File: config.mk
export PLATFORM = asap7
export DESIGN_NAME = lcd_bus_driver_flat
export DESIGN_NICKNAME = d
export VERILOG_FILES = /design/src/rtl/lcd_bus_if.sv /design/src/rtl/lcd_bus_driver.sv /design/src/flat_wrapper.sv
export SDC_FILE = /design/constraint.sdc
export NUM_CORES = 1
export LEC_CHECK = 0
export BUFFER_PORTS_ARGS = -buffer_cell BUFx2_ASAP7_75t_R
export CORE_UTILIZATION = 50
export CORNER = WC
export CTS_CLUSTER_SIZE = 12
export DETAILED_ROUTE_END_ITERATION = 10
export GPL_ROUTABILITY_DRIVEN = 0
export HOLD_SLACK_MARGIN = 8.0
export PLACE_DENSITY = 0.76
export SYNTH_ARGS = -nofsm -noshare
export SYNTH_HDL_FRONTEND = slang
export SYNTH_SLANG_ARGS = --single-unit
File: constraint.sdc
# times in ps, capacitances in fF
create_clock -name clk -period 1230 [get_ports clk]
set_input_delay 123 -clock clk [delete_from_list [all_inputs] [get_ports clk]]
set_output_delay 123 -clock clk [all_outputs]
set_load 1 [all_outputs]
File: src/rtl/lcd_bus_if.sv
// CPU-side write port, status and LCD pin bundle for the LCD bus driver.
interface lcd_bus_if #(
    parameter int FIFO_DEPTH = 16
);
    localparam int CW = $clog2(FIFO_DEPTH) + 1;

    logic          wr_en;
    logic [7:0]    wr_data;
    logic          wr_rs;
    logic          clr_overflow;
    logic          full;
    logic          busy;
    logic [CW-1:0] fifo_count;
    logic          overflow;
    logic [7:0]    lcd_data;
    logic          lcd_rs;
    logic          lcd_rw;
    logic          lcd_e;

    modport master (
        output wr_en, wr_data, wr_rs, clr_overflow,
        input  full, busy, fifo_count, overflow,
        input  lcd_data, lcd_rs, lcd_rw, lcd_e
    );

    modport slave (
        input  wr_en, wr_data, wr_rs, clr_overflow,
        output full, busy, fifo_count, overflow,
        output lcd_data, lcd_rs, lcd_rw, lcd_e
    );
endinterface

File: src/rtl/lcd_bus_driver.sv
// HD44780-style LCD bus sequencer: CPU bytes queue in a FIFO and are strobed
// onto the LCD pins with setup / enable / hold / execution-wait timing.
//
// state | meaning
// IDLE  | waiting for a queued byte; pops head when FIFO non-empty
// SETUP | rs/data driven, E low, T_SETUP cycles
// PULSE | E high, T_PULSE cycles
// HOLD  | E low, rs/data held, T_HOLD cycles
// WAIT  | LCD executing, T_EXEC or T_CLEAR (clear/home) cycles
module lcd_bus_driver #(
    parameter int FIFO_DEPTH = 16,
    parameter int T_SETUP    = 2,
    parameter int T_PULSE    = 12,
    parameter int T_HOLD     = 2,
    parameter int T_EXEC     = 2000,
    parameter int T_CLEAR    = 82000,
    parameter int CNT_W      = 17
) (
    input  logic        clk,
    input  logic        rst,
    lcd_bus_if.slave    bus
);
    localparam int AW = $clog2(FIFO_DEPTH);
    localparam int CW = AW + 1;

    localparam logic [2:0] S_IDLE  = 3'd0;
    localparam logic [2:0] S_SETUP = 3'd1;
    localparam logic [2:0] S_PULSE = 3'd2;
    localparam logic [2:0] S_HOLD  = 3'd3;
    localparam logic [2:0] S_WAIT  = 3'd4;

    localparam logic [CNT_W-1:0] LD_SETUP = CNT_W'(T_SETUP - 1);
    localparam logic [CNT_W-1:0] LD_PULSE = CNT_W'(T_PULSE - 1);
    localparam logic [CNT_W-1:0] LD_HOLD  = CNT_W'(T_HOLD - 1);
    localparam logic [CNT_W-1:0] LD_EXEC  = CNT_W'(T_EXEC - 1);
    localparam logic [CNT_W-1:0] LD_CLEAR = CNT_W'(T_CLEAR - 1);

    logic [8:0]       mem [FIFO_DEPTH];
    logic [AW-1:0]    wr_ptr;
    logic [AW-1:0]    rd_ptr;
    logic [CW-1:0]    count;
    logic [2:0]       state;
    logic [CNT_W-1:0] cnt;
    logic [7:0]       data_q;
    logic             rs_q;
    logic             e_q;
    logic             ovf_q;

    logic fifo_full;
    logic fifo_empty;
    logic pop;
    logic push;
    logic drop;
    logic long_cmd;

    assign fifo_full  = (count == CW'(FIFO_DEPTH));
    assign fifo_empty = (count == '0);
    // A pop frees a slot on the same edge, so a full FIFO can still take a write then.
    assign pop        = (state == S_IDLE) && !fifo_empty;
    assign push       = bus.wr_en && (!fifo_full || pop);
    assign drop       = bus.wr_en && !push;
    // Clear display and return home need the long execution wait.
    assign long_cmd   = !rs_q && ((data_q == 8'h01) || (data_q == 8'h02));

    // FIFO storage; contents need no reset since count gates every read.
    always_ff @(posedge clk) begin
        if (push) begin
            mem[wr_ptr] <= {bus.wr_rs, bus.wr_data};
        end
    end

    // FIFO pointers and occupancy.
    always_ff @(posedge clk) begin
        if (rst) begin
            wr_ptr <= '0;
            rd_ptr <= '0;
            count  <= '0;
        end else begin
            if (push) begin
                wr_ptr <= wr_ptr + AW'(1);
            end
            if (pop) begin
                rd_ptr <= rd_ptr + AW'(1);
            end
            if (push && !pop) begin
                count <= count + CW'(1);
            end else if (pop && !push) begin
                count <= count - CW'(1);
            end
        end
    end

    // Sticky overflow; a drop wins over a simultaneous clear.
    always_ff @(posedge clk) begin
        if (rst) begin
            ovf_q <= 1'b0;
        end else if (drop) begin
            ovf_q <= 1'b1;
        end else if (bus.clr_overflow) begin
            ovf_q <= 1'b0;
        end
    end

    // Transfer sequencer: each timed phase loads T-1 and leaves when the count hits 0.
    always_ff @(posedge clk) begin
        if (rst) begin
            state  <= S_IDLE;
            cnt    <= '0;
            data_q <= 8'h00;
            rs_q   <= 1'b0;
            e_q    <= 1'b0;
        end else begin
            case (state)
                S_IDLE: begin
                    if (!fifo_empty) begin
                        {rs_q, data_q} <= mem[rd_ptr];
                        cnt            <= LD_SETUP;
                        state          <= S_SETUP;
                    end
                end
                S_SETUP: begin
                    if (cnt == '0) begin
                        e_q   <= 1'b1;
                        cnt   <= LD_PULSE;
                        state <= S_PULSE;
                    end else begin
                        cnt <= cnt - CNT_W'(1);
                    end
                end
                S_PULSE: begin
                    if (cnt == '0) begin
                        e_q   <= 1'b0;
                        cnt   <= LD_HOLD;
                        state <= S_HOLD;
                    end else begin
                        cnt <= cnt - CNT_W'(1);
                    end
                end
                S_HOLD: begin
                    if (cnt == '0) begin
                        cnt   <= long_cmd ? LD_CLEAR : LD_EXEC;
                        state <= S_WAIT;
                    end else begin
                        cnt <= cnt - CNT_W'(1);
                    end
                end
                S_WAIT: begin
                    if (cnt == '0) begin
                        state <= S_IDLE;
                    end else begin
                        cnt <= cnt - CNT_W'(1);
                    end
                end
                default: begin
                    e_q   <= 1'b0;
                    cnt   <= '0;
                    state <= S_IDLE;
                end
            endcase
        end
    end

    assign bus.full       = fifo_full;
    assign bus.busy       = (state != S_IDLE) || !fifo_empty;
    assign bus.fifo_count = count;
    assign bus.overflow   = ovf_q;
    assign bus.lcd_data   = data_q;
    assign bus.lcd_rs     = rs_q;
    assign bus.lcd_rw     = 1'b0;
    assign bus.lcd_e      = e_q;
endmodule

File: src/flat_wrapper.sv
// flat-port wrapper written by rule: the top's interface ports become plain ports
module lcd_bus_driver_flat 
#(
    parameter int FIFO_DEPTH = 16,
    parameter int T_SETUP    = 2,
    parameter int T_PULSE    = 12,
    parameter int T_HOLD     = 2,
    parameter int T_EXEC     = 2000,
    parameter int T_CLEAR    = 82000,
    parameter int CNT_W      = 17
)
  (clk, rst, bus_wr_en, bus_wr_data, bus_wr_rs, bus_clr_overflow, bus_full, bus_busy, bus_fifo_count, bus_overflow, bus_lcd_data, bus_lcd_rs, bus_lcd_rw, bus_lcd_e);
  lcd_bus_if #(.FIFO_DEPTH(FIFO_DEPTH)) bus_i ();
  input  logic clk;
  input  logic rst;
  input wire logic [$bits(bus_i.wr_en)-1:0] bus_wr_en;
  input wire logic [$bits(bus_i.wr_data)-1:0] bus_wr_data;
  input wire logic [$bits(bus_i.wr_rs)-1:0] bus_wr_rs;
  input wire logic [$bits(bus_i.clr_overflow)-1:0] bus_clr_overflow;
  output wire logic [$bits(bus_i.full)-1:0] bus_full;
  output wire logic [$bits(bus_i.busy)-1:0] bus_busy;
  output wire logic [$bits(bus_i.fifo_count)-1:0] bus_fifo_count;
  output wire logic [$bits(bus_i.overflow)-1:0] bus_overflow;
  output wire logic [$bits(bus_i.lcd_data)-1:0] bus_lcd_data;
  output wire logic [$bits(bus_i.lcd_rs)-1:0] bus_lcd_rs;
  output wire logic [$bits(bus_i.lcd_rw)-1:0] bus_lcd_rw;
  output wire logic [$bits(bus_i.lcd_e)-1:0] bus_lcd_e;
  assign bus_i.wr_en = bus_wr_en;
  assign bus_i.wr_data = bus_wr_data;
  assign bus_i.wr_rs = bus_wr_rs;
  assign bus_i.clr_overflow = bus_clr_overflow;
  assign bus_full = bus_i.full;
  assign bus_busy = bus_i.busy;
  assign bus_fifo_count = bus_i.fifo_count;
  assign bus_overflow = bus_i.overflow;
  assign bus_lcd_data = bus_i.lcd_data;
  assign bus_lcd_rs = bus_i.lcd_rs;
  assign bus_lcd_rw = bus_i.lcd_rw;
  assign bus_lcd_e = bus_i.lcd_e;
  lcd_bus_driver #(.FIFO_DEPTH(FIFO_DEPTH), .T_SETUP(T_SETUP), .T_PULSE(T_PULSE), .T_HOLD(T_HOLD), .T_EXEC(T_EXEC), .T_CLEAR(T_CLEAR), .CNT_W(CNT_W)) u_core (.clk(clk), .rst(rst), .bus(bus_i));
endmodule
==> summary.txt, run 1 <==
Placed design
  • Port Buffers: 30
  • DP Wirelength: 1553 um
  • Dpl ws: 596.5 ps
  • Total placed instance area: 137.2 sq um

Logic synthesis
  • Register area share after synthesis: 39.31%
  • Cells after Synth: 1093
  • Yosys reg bits: 188
  • Cell variety after synth: 40
  • Syn nets: 1107
  • Avg Inst Size Synth: 0.1276 sq um
  • Synth warnings: 1
  • Area of the mapped netlist: 139.4 sq um

Clock network
  • Reg clk slew, reported paths: 29 ps
  • Clock H-tree levels: 4
  • Total CTS buffers: 17
  • Clock sinks: 188
  • Hold-fix buffers, CTS: 0
  • CTS root buf: BUFx4
  • Worst-Skew Late Latency: 131 ps
  • CTS tree: done
  • Maximum clock insertion buffer count: 2
  • Post_cts resized: 0
  • Setup bufs post-CTS: 0

Worst hold path
  • Hold Path Depth: 3
  • Hold WC Path Type: input pin to register

Route
  • Routed M3 length: 1134 um
  • M2 WL: 1070 um
  • Total wire length: 2448 um
  • 1st-pass router iterations: 4
  • Antenna violation net count after detailed routing: 0
  • First-iteration detailed-routing DRC count: 259
  • Remaining DRCs: 0
  • Routed wl M4: 221 um
  • Vias per Instance: 7.585
  • WL/cell: 2.062 um
  • Vias: 9003

Timing
  • Worst setup slack after layout: 581.4 ps
  • Final worst path period share: 52.73%
  • RSZ-0062 raised after global routing: false
  • Slew Limit Headroom: 18.61%
  • Slew @ Worst Pin: 260.4 ps
  • # setup viols final: 0
  • Total negative slack: 0 ps
  • Final Max Slew Viols: 0
  • Clk_skew: 14.46 ps
  • Period minus WS final: 648.6 ps
  • Fmax: 1542 MHz
  • Final Hold Vio Count: 0
  • Worst hold slack: 39.74 ps

Die
  • Die W: 18.70 um
  • Die Height: 18.70 um
  • Core area: 273.9 sq um
  • Initial core utilization: 50.90%
  • Die ar.: 349.7 sq um
  • I/O pin cnt: 32
  • FP Rows: 61

GRT
  • GRT Residual Overflow: 0
  • First-pass GRT wire length: 3911 um
  • Largest net degree at the start of global routing: 63
  • Vias in the first global route: 7849
  • Gr usage total: 8.606%

Finish
  • Most frequent cells in the layout: NAND2x1, DFFHQNx1, OA21x2, INVx1, OA211x2
  • Layout cell share with drive strength beyond 1: 34.18%
  • Syn-to-layout area delta: 4.109%
  • Design area: 145.2 sq um
  • Filler cell count: 1323
  • Commonest non-fill, non-tap cell in the layout: NAND2x1
  • Diode count: 0
  • NumNets Final: 1066

Setup path
  • Reg2Reg Depth: 9
  • CP Data Arrival Time: 766 ps
  • Worst setup EP type: register
  • Startpoint type of the worst setup path: register
  • WS Path Type: register to register
  • CP Max Fanout: 15
  • Critical Path RT: 1347 ps

Power
  • Leak Pwr: 1614 nW
  • Power Dens Cells: 4076 nW/um^2
  • Worst vdd ir: 3.351 mV

Run status
  • Status: complete, no violations

Flow run
  • Max-Cap Viols: 0
[layer usage]
metal  part of all wire, %  vias up  global-route usage, %
M4                     9.0       14                  1.761
M6                       0        0                      0
M7                       0        -                      0
M1                       -     3592                      -
M5                    0.86        0                  1.468
M2                      44     5012                  22.62
M3                      46      385                  16.26
[registers in the layout (all words and copies together), names as in the netlist, 3 cells and up]
| register | flops |
|---|---|
| u_core.bus.fifo_count | 5 |
| u_core.bus.lcd_data | 8 |
| u_core.cnt | 17 |
| u_core.state | 3 |
| u_core.rd_ptr | 4 |
| u_core.wr_ptr | 4 |
| u_core.mem | 144 |
[area by class of cell]
type	instances	area, sq um	share of cell area, %
Clock inverter	15	4.578	3.154
Timing Repair Buffer	34	2.522	1.737
Tap cell	122	3.558	2.451
Clock buffer	17	3.368	2.320
Tie cell	1	0.04374	0.03013
Multi-Input combinational cell	697	71.27	49.09
Inverter	113	4.972	3.425
Sequential cell	188	54.86	37.79
[report_power, final]
group          internal, W  switching, W  total (W)
sequential        0.000187     0.0000293   0.000217
clock            0.0000545     0.0000655   0.000120
combinational     0.000133      0.000121   0.000255
total             0.000374      0.000216   0.000592
[critical path, stage by stage, from the launching register on]
cell and delay [ps]:
DFFHQNx1 148, NAND3x2 55, NOR2x1 100, NOR2x1 73, MAJx2 59, FAx1 53
OAI21x1 32, OAI22x1 27, XNOR2x2 61, AND2x2 29
[cells by family after synthesis]
logic type,share of synthesized area (%)
AOI/OAI and AO/OA,23.92
xor gates and xnor gates,1.495
other,0.03137
adders and majority gates,0.2405
DFF,39.31
buffers and inverters,9.546
and+or+nand+nor,25.45
[synth_stat cells (all sizes together)]
| cell | number | share of area (%) |
|---|---|---|
| NOR3 | 1 | 0.12 |
| AOI211 | 1 | 0.13 |
| XNOR2 | 10 | 1.2 |
| AO32 | 4 | 0.33 |
| OA31 | 10 | 1.6 |
| AND2 | 14 | 0.88 |
| OR4 | 21 | 1.5 |
| AO221 | 5 | 0.53 |
| OR2 | 7 | 0.44 |
| XOR2 | 3 | 0.35 |
| DFFHQN | 188 | 39 |
| OAI22 | 3 | 0.31 |
| FA | 1 | 0.15 |
| NAND3 | 4 | 0.55 |
| TIELO | 1 | 0.031 |
| AND3 | 35 | 2.2 |
| AND4 | 10 | 0.76 |
| NAND2 | 232 | 15 |
| NOR2 | 10 | 0.63 |
| AND5 | 10 | 0.96 |
| BUF | 94 | 6.0 |
| OR3 | 45 | 2.8 |
| MAJ | 1 | 0.094 |
| OAI21 | 8 | 0.67 |
| OA211 | 82 | 6.9 |
| AOI221 | 4 | 0.59 |
| AO31 | 1 | 0.17 |
| AO22 | 1 | 0.094 |
| INV | 113 | 3.5 |
| AO21 | 10 | 0.63 |
| OA21 | 160 | 12 |
| AOI21 | 4 | 0.33 |
[final timing paths]
kind / start / endpoint / slack (ps)
max: u_core.state[2] / u_core.bus.fifo_count[3] / 581
min: bus_clr_overflow / u_core.bus.overflow / 40
max reg2reg: u_core.state[2] / u_core.bus.fifo_count[3] / 581
min reg2reg: u_core.cnt[3] / u_core.cnt[3] / 93
[per-stage QoR]
step	utilization, %	std cells	power, W
global placement	50.10	1155	0.0004727
detailed placement	50.10	1155	0.0004745
global route	53.00	1187	0.0006115
finish	53.00	1187	0.0005917
CTS	53.00	1187	0.0005919
floorplan	-	1093	0.0004565
(Power assumes the default switching activity.)
==> run 2, diff against run 1 <==
--- a/config.mk
+++ b/config.mk
@@ -12,7 +12,7 @@
 export DETAILED_ROUTE_END_ITERATION = 10
 export GPL_ROUTABILITY_DRIVEN = 0
 export HOLD_SLACK_MARGIN = 8.0
-export PLACE_DENSITY = 0.76
+export PLACE_DENSITY = 0.78
 export SYNTH_ARGS = -nofsm -noshare
 export SYNTH_HDL_FRONTEND = slang
 export SYNTH_SLANG_ARGS = --single-unit
==> constraint.sdc (replaced) <==
# times in ps, capacitances in fF
create_clock -name clk -period 540 [get_ports clk]
set_input_delay 54 -clock clk [delete_from_list [all_inputs] [get_ports clk]]
set_output_delay 54 -clock clk [all_outputs]
set_load 1 [all_outputs]
==> run 2 against run 1 <==
Combinational power grew 140%. Maximum frequency up 27%. Flip-flop and latch count stayed put. Worst setup slack got worse by 550 ps. Via count up 2.2%. Non-clock buffer count up 49.
==> summary.txt, run 2 (same netlist as run 1, synthesis figures left out) <==
Finish
  • Multi-input gate area: 71.44 sq um (was 71.27 sq um)
  • Max reg flops: 144 (unchanged)
  • NumNets Final: 1115 (was 1066)
  • Reg with most FFs: u_core.mem (unchanged)
  • Syn-to-layout area delta: 7.309% (was 4.109%)
  • Commonest non-fill, non-tap cell in the layout: NAND2x1 (unchanged)
  • Most frequent cells in the layout: NAND2x1, DFFHQNx1, OA21x2, INVx1, OA211x2 (unchanged)
  • Filler cell count: 1323 (unchanged)
  • Seq. cell area: 54.86 sq um (unchanged)
  • Layout cell share with drive strength beyond 1: 36.98% (was 34.18%)
  • Diode count: 0 (unchanged)
  • Post-Layout Cell Count: 1236 (was 1187)

Placed design
  • Placed Cells: 1191 (was 1155)
  • DP Wirelength: 1624 um (was 1553 um)
  • Port Buffers: 30 (unchanged)

Route
  • Routed M3 length: 1197 um (was 1134 um)
  • Vias per Instance: 7.444 (was 7.585)
  • Vias: 9201 (was 9003)
  • WL/cell: 2.028 um (was 2.062 um)
  • 1st-pass router iterations: 4 (unchanged)
  • Total wire length: 2507 um (was 2448 um)
  • First-iteration detailed-routing DRC count: 224 (was 259)
  • Remaining DRCs: 0 (unchanged)
  • Routed wl M4: 260 um (was 221 um)
  • M2 WL: 1026 um (was 1070 um)
  • Antenna violation net count after detailed routing: 0 (unchanged)

Setup path
  • CP delay by family, top: simple AND/OR/NAND/NOR gates (unchanged)
  • Crit-path slowest cell: DFFHQNx1 (unchanged)
  • CP Data Arrival Time: 638 ps (was 766 ps)
  • Register-to-Register Setup Slack: 28 ps (was 581 ps)
  • Worst reg2reg path startpoint: u_core.bus.fifo_count[0] (was u_core.state[2])
  • Cell Chain, Critical Path: AND4x1, AO31x2, NOR2x1, MAJx2, FAx1, OAI21x1, OAI22x1, XNOR2x2, AND2x2 (was NAND3x2, NOR2x1, NOR2x1, MAJx2, FAx1, OAI21x1, OAI22x1, XNOR2x2, AND2x2)
  • Startpoint type of the worst setup path: register (unchanged)
  • Slowest stage delay, CP: 111 ps (was 148 ps)
  • Critical Path RT: 666 ps (was 1347 ps)
  • CP startpoint: u_core.bus.fifo_count[0] (was u_core.state[2])
  • Reg2reg end: u_core.bus.fifo_count[3] (unchanged)
  • CP Max Fanout: 6 (was 15)
  • Reg2Reg Depth: 9 (unchanged)
  • WS Path Type: register to register (unchanged)
  • Buffers & Inverters on Critical Path: 0 (unchanged)
  • Worst setup EP type: register (unchanged)

Timing
  • Final worst path period share: 94.79% (was 52.73%)
  • # setup viols final: 0 (unchanged)
  • Slew @ Worst Pin: 240.1 ps (was 260.4 ps)
  • Final Hold Vio Count: 0 (unchanged)
  • Period minus WS final: 511.9 ps (was 648.6 ps)
  • Slew Limit Headroom: 24.96% (was 18.61%)
  • Fmax: 1954 MHz (was 1542 MHz)
  • Clk_skew: 13.61 ps (was 14.46 ps)
  • Final Max Slew Viols: 0 (unchanged)
  • RSZ-0062 raised after global routing: false (unchanged)
  • Total negative slack: 0 ps (unchanged)

Run status
  • Status: complete, no violations (unchanged)

Worst hold path
  • Hold Path Depth: 4 (was 3)
  • Worst hold path startpoint: bus_wr_en (was bus_clr_overflow)
  • Hold WC Path Type: input pin to register (unchanged)
  • Worst hold endpoint: u_core.bus.overflow (unchanged)

Power
  • Tot Pwr: 0.001375 W (was 0.0005917 W)
  • Leak Pwr: 1704 nW (was 1614 nW)
  • Worst vdd ir: 7.252 mV (was 3.351 mV)
  • Power Dens Cells: 9190 nW/um^2 (was 4076 nW/um^2)

Clock network
  • Reg clk slew, reported paths: 29 ps (about the same)
  • Clock sinks: 188 (unchanged)
  • Setup bufs post-CTS: 0 (unchanged)
  • CTS root buf: BUFx4 (unchanged)
  • Total CTS buffers: 17 (unchanged)
  • CTS tree: done (unchanged)
  • Maximum clock insertion buffer count: 2 (unchanged)
  • Clock H-tree levels: 4 (unchanged)
  • Worst-Skew Late Latency: 131 ps (about the same)

Die
  • Die W: 18.70 um (unchanged)
  • Initial core utilization: 50.90% (unchanged)
  • Die Height: 18.70 um (unchanged)
  • Core area: 273.9 sq um (unchanged)
  • FP Rows: 61 (unchanged)
  • I/O pin cnt: 32 (unchanged)
  • Die ar.: 349.7 sq um (unchanged)

GRT
  • GRT Residual Overflow: 0 (unchanged)
  • Gr usage total: 8.758% (was 8.606%)
  • Vias in the first global route: 8016 (was 7849)
  • First-pass GRT wire length: 3959 um (was 3911 um)
  • Largest net degree at the start of global routing: 50 (was 63)

Flow run
  • Max-Cap Viols: 0 (unchanged)
run 2: tightest hold or removal path, delay by kind of cell:
family / cells / cell delay (ps)
buffers and inverters: 2 / 55
AOI/OAI and AO/OA: 1 / 34
and+or+nand+nor: 1 / 23
run 2: where the power goes:
group	leakage, nW	switching [W]	internal, W	total (W)
clock network	114	0.000155	0.000127	0.000282
registers	593	0.0000539	0.000425	0.000480
logic	997	0.000296	0.000317	0.000614
run 2: worst max path at each step:
stage / end / slack (ps) / cells after the start
after global placement: u_core.bus.fifo_count[3] / 43 / 9
after global routing: bus_busy / 10 / 4
after CTS: bus_busy / 10 / 4
after floorplan: u_core.bus.fifo_count[3] / 4 / 10
final: u_core.bus.fifo_count[3] / 28 / 9
after detailed placement: u_core.bus.fifo_count[3] / 35 / 9
run 2: cell type report:
type,count,share of cell area [%]
Clock buffer,17,2.251
Clock inverter,15,3.157
Inverter,113,3.303
Multi-Input combinational cell,697,47.74
Sequential cell,188,36.67
Tap cell,122,2.377
Tie cell,1,0.02923
Timing Repair Buffer,83,4.472
run 2: repair_timing:
action	CTS	global route
endpoints found under the setup margin	0	1
endpoints found under the hold margin	148	0
hold buffers	13	0
gates resized for setup	0	1
run 2: per-layer routing:
| metal | track usage (%) | share of wire [%] | vias to the layer above |
|---|---|---|---|
| M7 | 0 | 0 | - |
| M6 | 0 | 0 | 0 |
| M3 | 17.15 | 48 | 432 |
| M4 | 2.065 | 10 | 24 |
| M2 | 22.04 | 41 | 5056 |
| M5 | 1.538 | 0.92 | 0 |
| M1 | - | - | 3689 |
run 2: stage by stage:
stage	cell area [sq um]	utilization, %	worst slack (ps)	hold slack (ps)
floorplan	139.4	-	4.116	71.14
global placement	140.4	51.26	42.56	89.24
detailed placement	140.4	51.26	35.28	89.02
CTS	149.5	54.56	10.32	13.71
global route	149.6	54.63	10.13	10.82
finish	149.6	54.63	28.14	17.80
==> run 3, diff against run 2 <==
--- a/config.mk
+++ b/config.mk
@@ -12,6 +12,7 @@
 export DETAILED_ROUTE_END_ITERATION = 10
 export GPL_ROUTABILITY_DRIVEN = 0
 export HOLD_SLACK_MARGIN = 8.0
+export MAX_ROUTING_LAYER = M5
 export PLACE_DENSITY = 0.78
 export SYNTH_ARGS = -nofsm -noshare
 export SYNTH_HDL_FRONTEND = slang
==> run 3 against run 2 <==
Non-clock buffer count fell by 3. Wire length decreased by 0.12%. Power shrank 0.64%. Critical path type unchanged.
==> summary.txt, run 3 (same netlist as run 1, synthesis figures left out) <==
Setup path
  • Worst setup EP type: register (unchanged)
  • CP Max Fanout: 6 (unchanged)
  • WS Path Type: register to register (unchanged)
  • Cell Chain, Critical Path: AND4x1, AO31x2, NOR2x1, MAJx2, FAx1, OAI21x1, OAI22x1, XNOR2x2, AND2x2 (unchanged)
  • Critical Path RT: 667 ps (was 666 ps)
  • CP Data Arrival Time: 648 ps (was 638 ps)
  • Startpoint type of the worst setup path: register (unchanged)
  • Crit-path slowest cell: DFFHQNx1 (unchanged)
  • Slowest stage delay, CP: 108 ps (was 111 ps)

Clock network
  • Total CTS buffers: 17 (unchanged)
  • CTS tree: done (unchanged)
  • Clock sinks: 188 (unchanged)
  • Worst-Skew Late Latency: 131 ps (about the same)
  • Setup bufs post-CTS: 0 (unchanged)
  • Reg clk slew, reported paths: 28 ps (was 29 ps)
  • CTS root buf: BUFx4 (unchanged)
  • Clock H-tree levels: 4 (unchanged)
  • Maximum clock insertion buffer count: 2 (unchanged)

Die
  • Die W: 18.70 um (unchanged)
  • Initial core utilization: 50.90% (unchanged)
  • FP Rows: 61 (unchanged)
  • Die ar.: 349.7 sq um (unchanged)
  • Core area: 273.9 sq um (unchanged)
  • Die Height: 18.70 um (unchanged)
  • I/O pin cnt: 32 (unchanged)

Finish
  • Diode count: 0 (unchanged)
  • Max reg flops: 144 (unchanged)
  • NumNets Final: 1112 (was 1115)
  • Syn-to-layout area delta: 6.242% (was 7.309%)
  • Most frequent cells in the layout: NAND2x1, DFFHQNx1, OA21x2, INVx1, OA211x2 (unchanged)
  • Commonest non-fill, non-tap cell in the layout: NAND2x1 (unchanged)
  • Filler cell count: 1322 (was 1323)
  • Layout cell share with drive strength beyond 1: 36.81% (was 36.98%)
  • Reg with most FFs: u_core.mem (unchanged)

Route
  • First-iteration detailed-routing DRC count: 225 (was 224)
  • Vias per Instance: 7.455 (was 7.444)
  • 1st-pass router iterations: 5 (was 4)
  • Vias: 9192 (was 9201)
  • WL/cell: 2.031 um (was 2.028 um)
  • Routed M3 length: 1196 um (was 1197 um)
  • Routed wl M4: 229 um (was 260 um)
  • Total wire length: 2504 um (was 2507 um)
  • Remaining DRCs: 0 (unchanged)
  • M2 WL: 1056 um (was 1026 um)
  • Antenna violation net count after detailed routing: 0 (unchanged)

Timing
  • Period minus WS final: 521.1 ps (was 511.9 ps)
  • Final Hold Vio Count: 0 (unchanged)
  • Final Max Slew Viols: 0 (unchanged)
  • Final worst path period share: 96.49% (was 94.79%)
  • Slew Limit Headroom: 24.24% (was 24.96%)
  • # setup viols final: 0 (unchanged)
  • RSZ-0062 raised after global routing: false (unchanged)
  • Fmax: 1919 MHz (was 1954 MHz)
  • Slew @ Worst Pin: 242.4 ps (was 240.1 ps)
  • Worst hold slack: 15.75 ps (was 17.80 ps)
  • Clk_skew: 11.09 ps (was 13.61 ps)
  • Total negative slack: 0 ps (unchanged)

GRT
  • GRT Residual Overflow: 0 (unchanged)
  • Largest net degree at the start of global routing: 50 (unchanged)
  • Vias in the first global route: 8028 (was 8016)
  • Gr usage total: 11.46% (was 8.758%)
  • First-pass GRT wire length: 3960 um (was 3959 um)

Power
  • Leak Pwr: 1696 nW (was 1704 nW)
  • Worst vdd ir: 6.946 mV (was 7.252 mV)
  • Power Dens Cells: 9223 nW/um^2 (was 9190 nW/um^2)

Flow run
  • Max-Cap Viols: 0 (unchanged)

Worst hold path
  • Hold WC Path Type: input pin to register (unchanged)

Placed design
  • Port Buffers: 30 (unchanged)
  • DP Wirelength: 1609 um (was 1624 um)

Run status
  • Status: complete, no violations (unchanged)
[run 3: changes by cell type in the layout (fill, tap and decap cells not counted), moves of 2 or more]
cell          change
BUFx2             -2
BUFx3             -2
BUFx5             +2
CKINVDCx9p33      -3
INVx5             +2
INVx6             +2
[run 3: per-stage QoR]
step	util (%)	setup slack, ps	instances	power (W)	cell area, sq um
6_report	54.08	18.94	1233	0.001366	148.1
2_1_floorplan	-	4.116	1093	0.001038	139.4
3_5_place_dp	51.18	27.42	1188	0.001095	140.2
5_1_grt	54.08	8.507	1233	0.001410	148.1
4_1_cts	53.99	18.69	1232	0.001364	147.9
3_3_place_gp	51.18	44.64	1188	0.001089	140.2
[run 3: path summary, 6_finish.rpt]
kind / start / to / slack [ps] / depth (start not counted)
max: u_core.bus.fifo_count[0] / u_core.bus.fifo_count[3] / 19 / 9
min: bus_wr_en / u_core.bus.overflow / 16 / 4
max reg2reg: u_core.bus.fifo_count[0] / u_core.bus.fifo_count[3] / 19 / 9
min reg2reg: u_core.cnt[3] / u_core.cnt[3] / 92 / 1
[run 3: worst max-delay path, delay by kind of cell, from the launching register on]
family	cells	cell delay, ps
AOI/OAI and AO/OA	3	108
xor gates and xnor gates	1	61
adders and majority gates	2	111
DFF	1	108
and+or+nand+nor	3	131
[run 3: timing repair]
item,4_1_cts,5_1_grt
gates resized for setup,0,1
hold buffers,12,1
setup endpoints to repair,0,1
hold endpoints to repair,145,1
[run 3: layer usage]
metal  up-vias  track usage, %  part of all wire (%)
M4          20           1.975                   9.1
M6           0               -                     0
M1        3683               -                     -
M5           0           1.468                  0.84
M7           -               -                     0
M3         424           17.15                    48
M2        5065           22.29                    42
[run 3: report_power, final]
group | internal [W] | leakage, nW | switching (W) | total, W
Sequential | 0.000426 | 593 | 0.0000521 | 0.000478
Clock | 0.000133 | 110 | 0.000140 | 0.000273
Combinational | 0.000316 | 993 | 0.000298 | 0.000615
[run 3: area by class of cell]
cell class                      count  area (sq um)  area share, %
Sequential cell                   188         54.86          37.03
Tie cell                            1       0.04374        0.02952
Tap cell                          122         3.558          2.401
Multi-Input combinational cell    697         71.44          48.22
Clock buffer                       18         3.805          2.569
Clock inverter                     14         3.033          2.047
Timing Repair Buffer               80         6.459          4.360
Inverter                          113         4.943          3.336
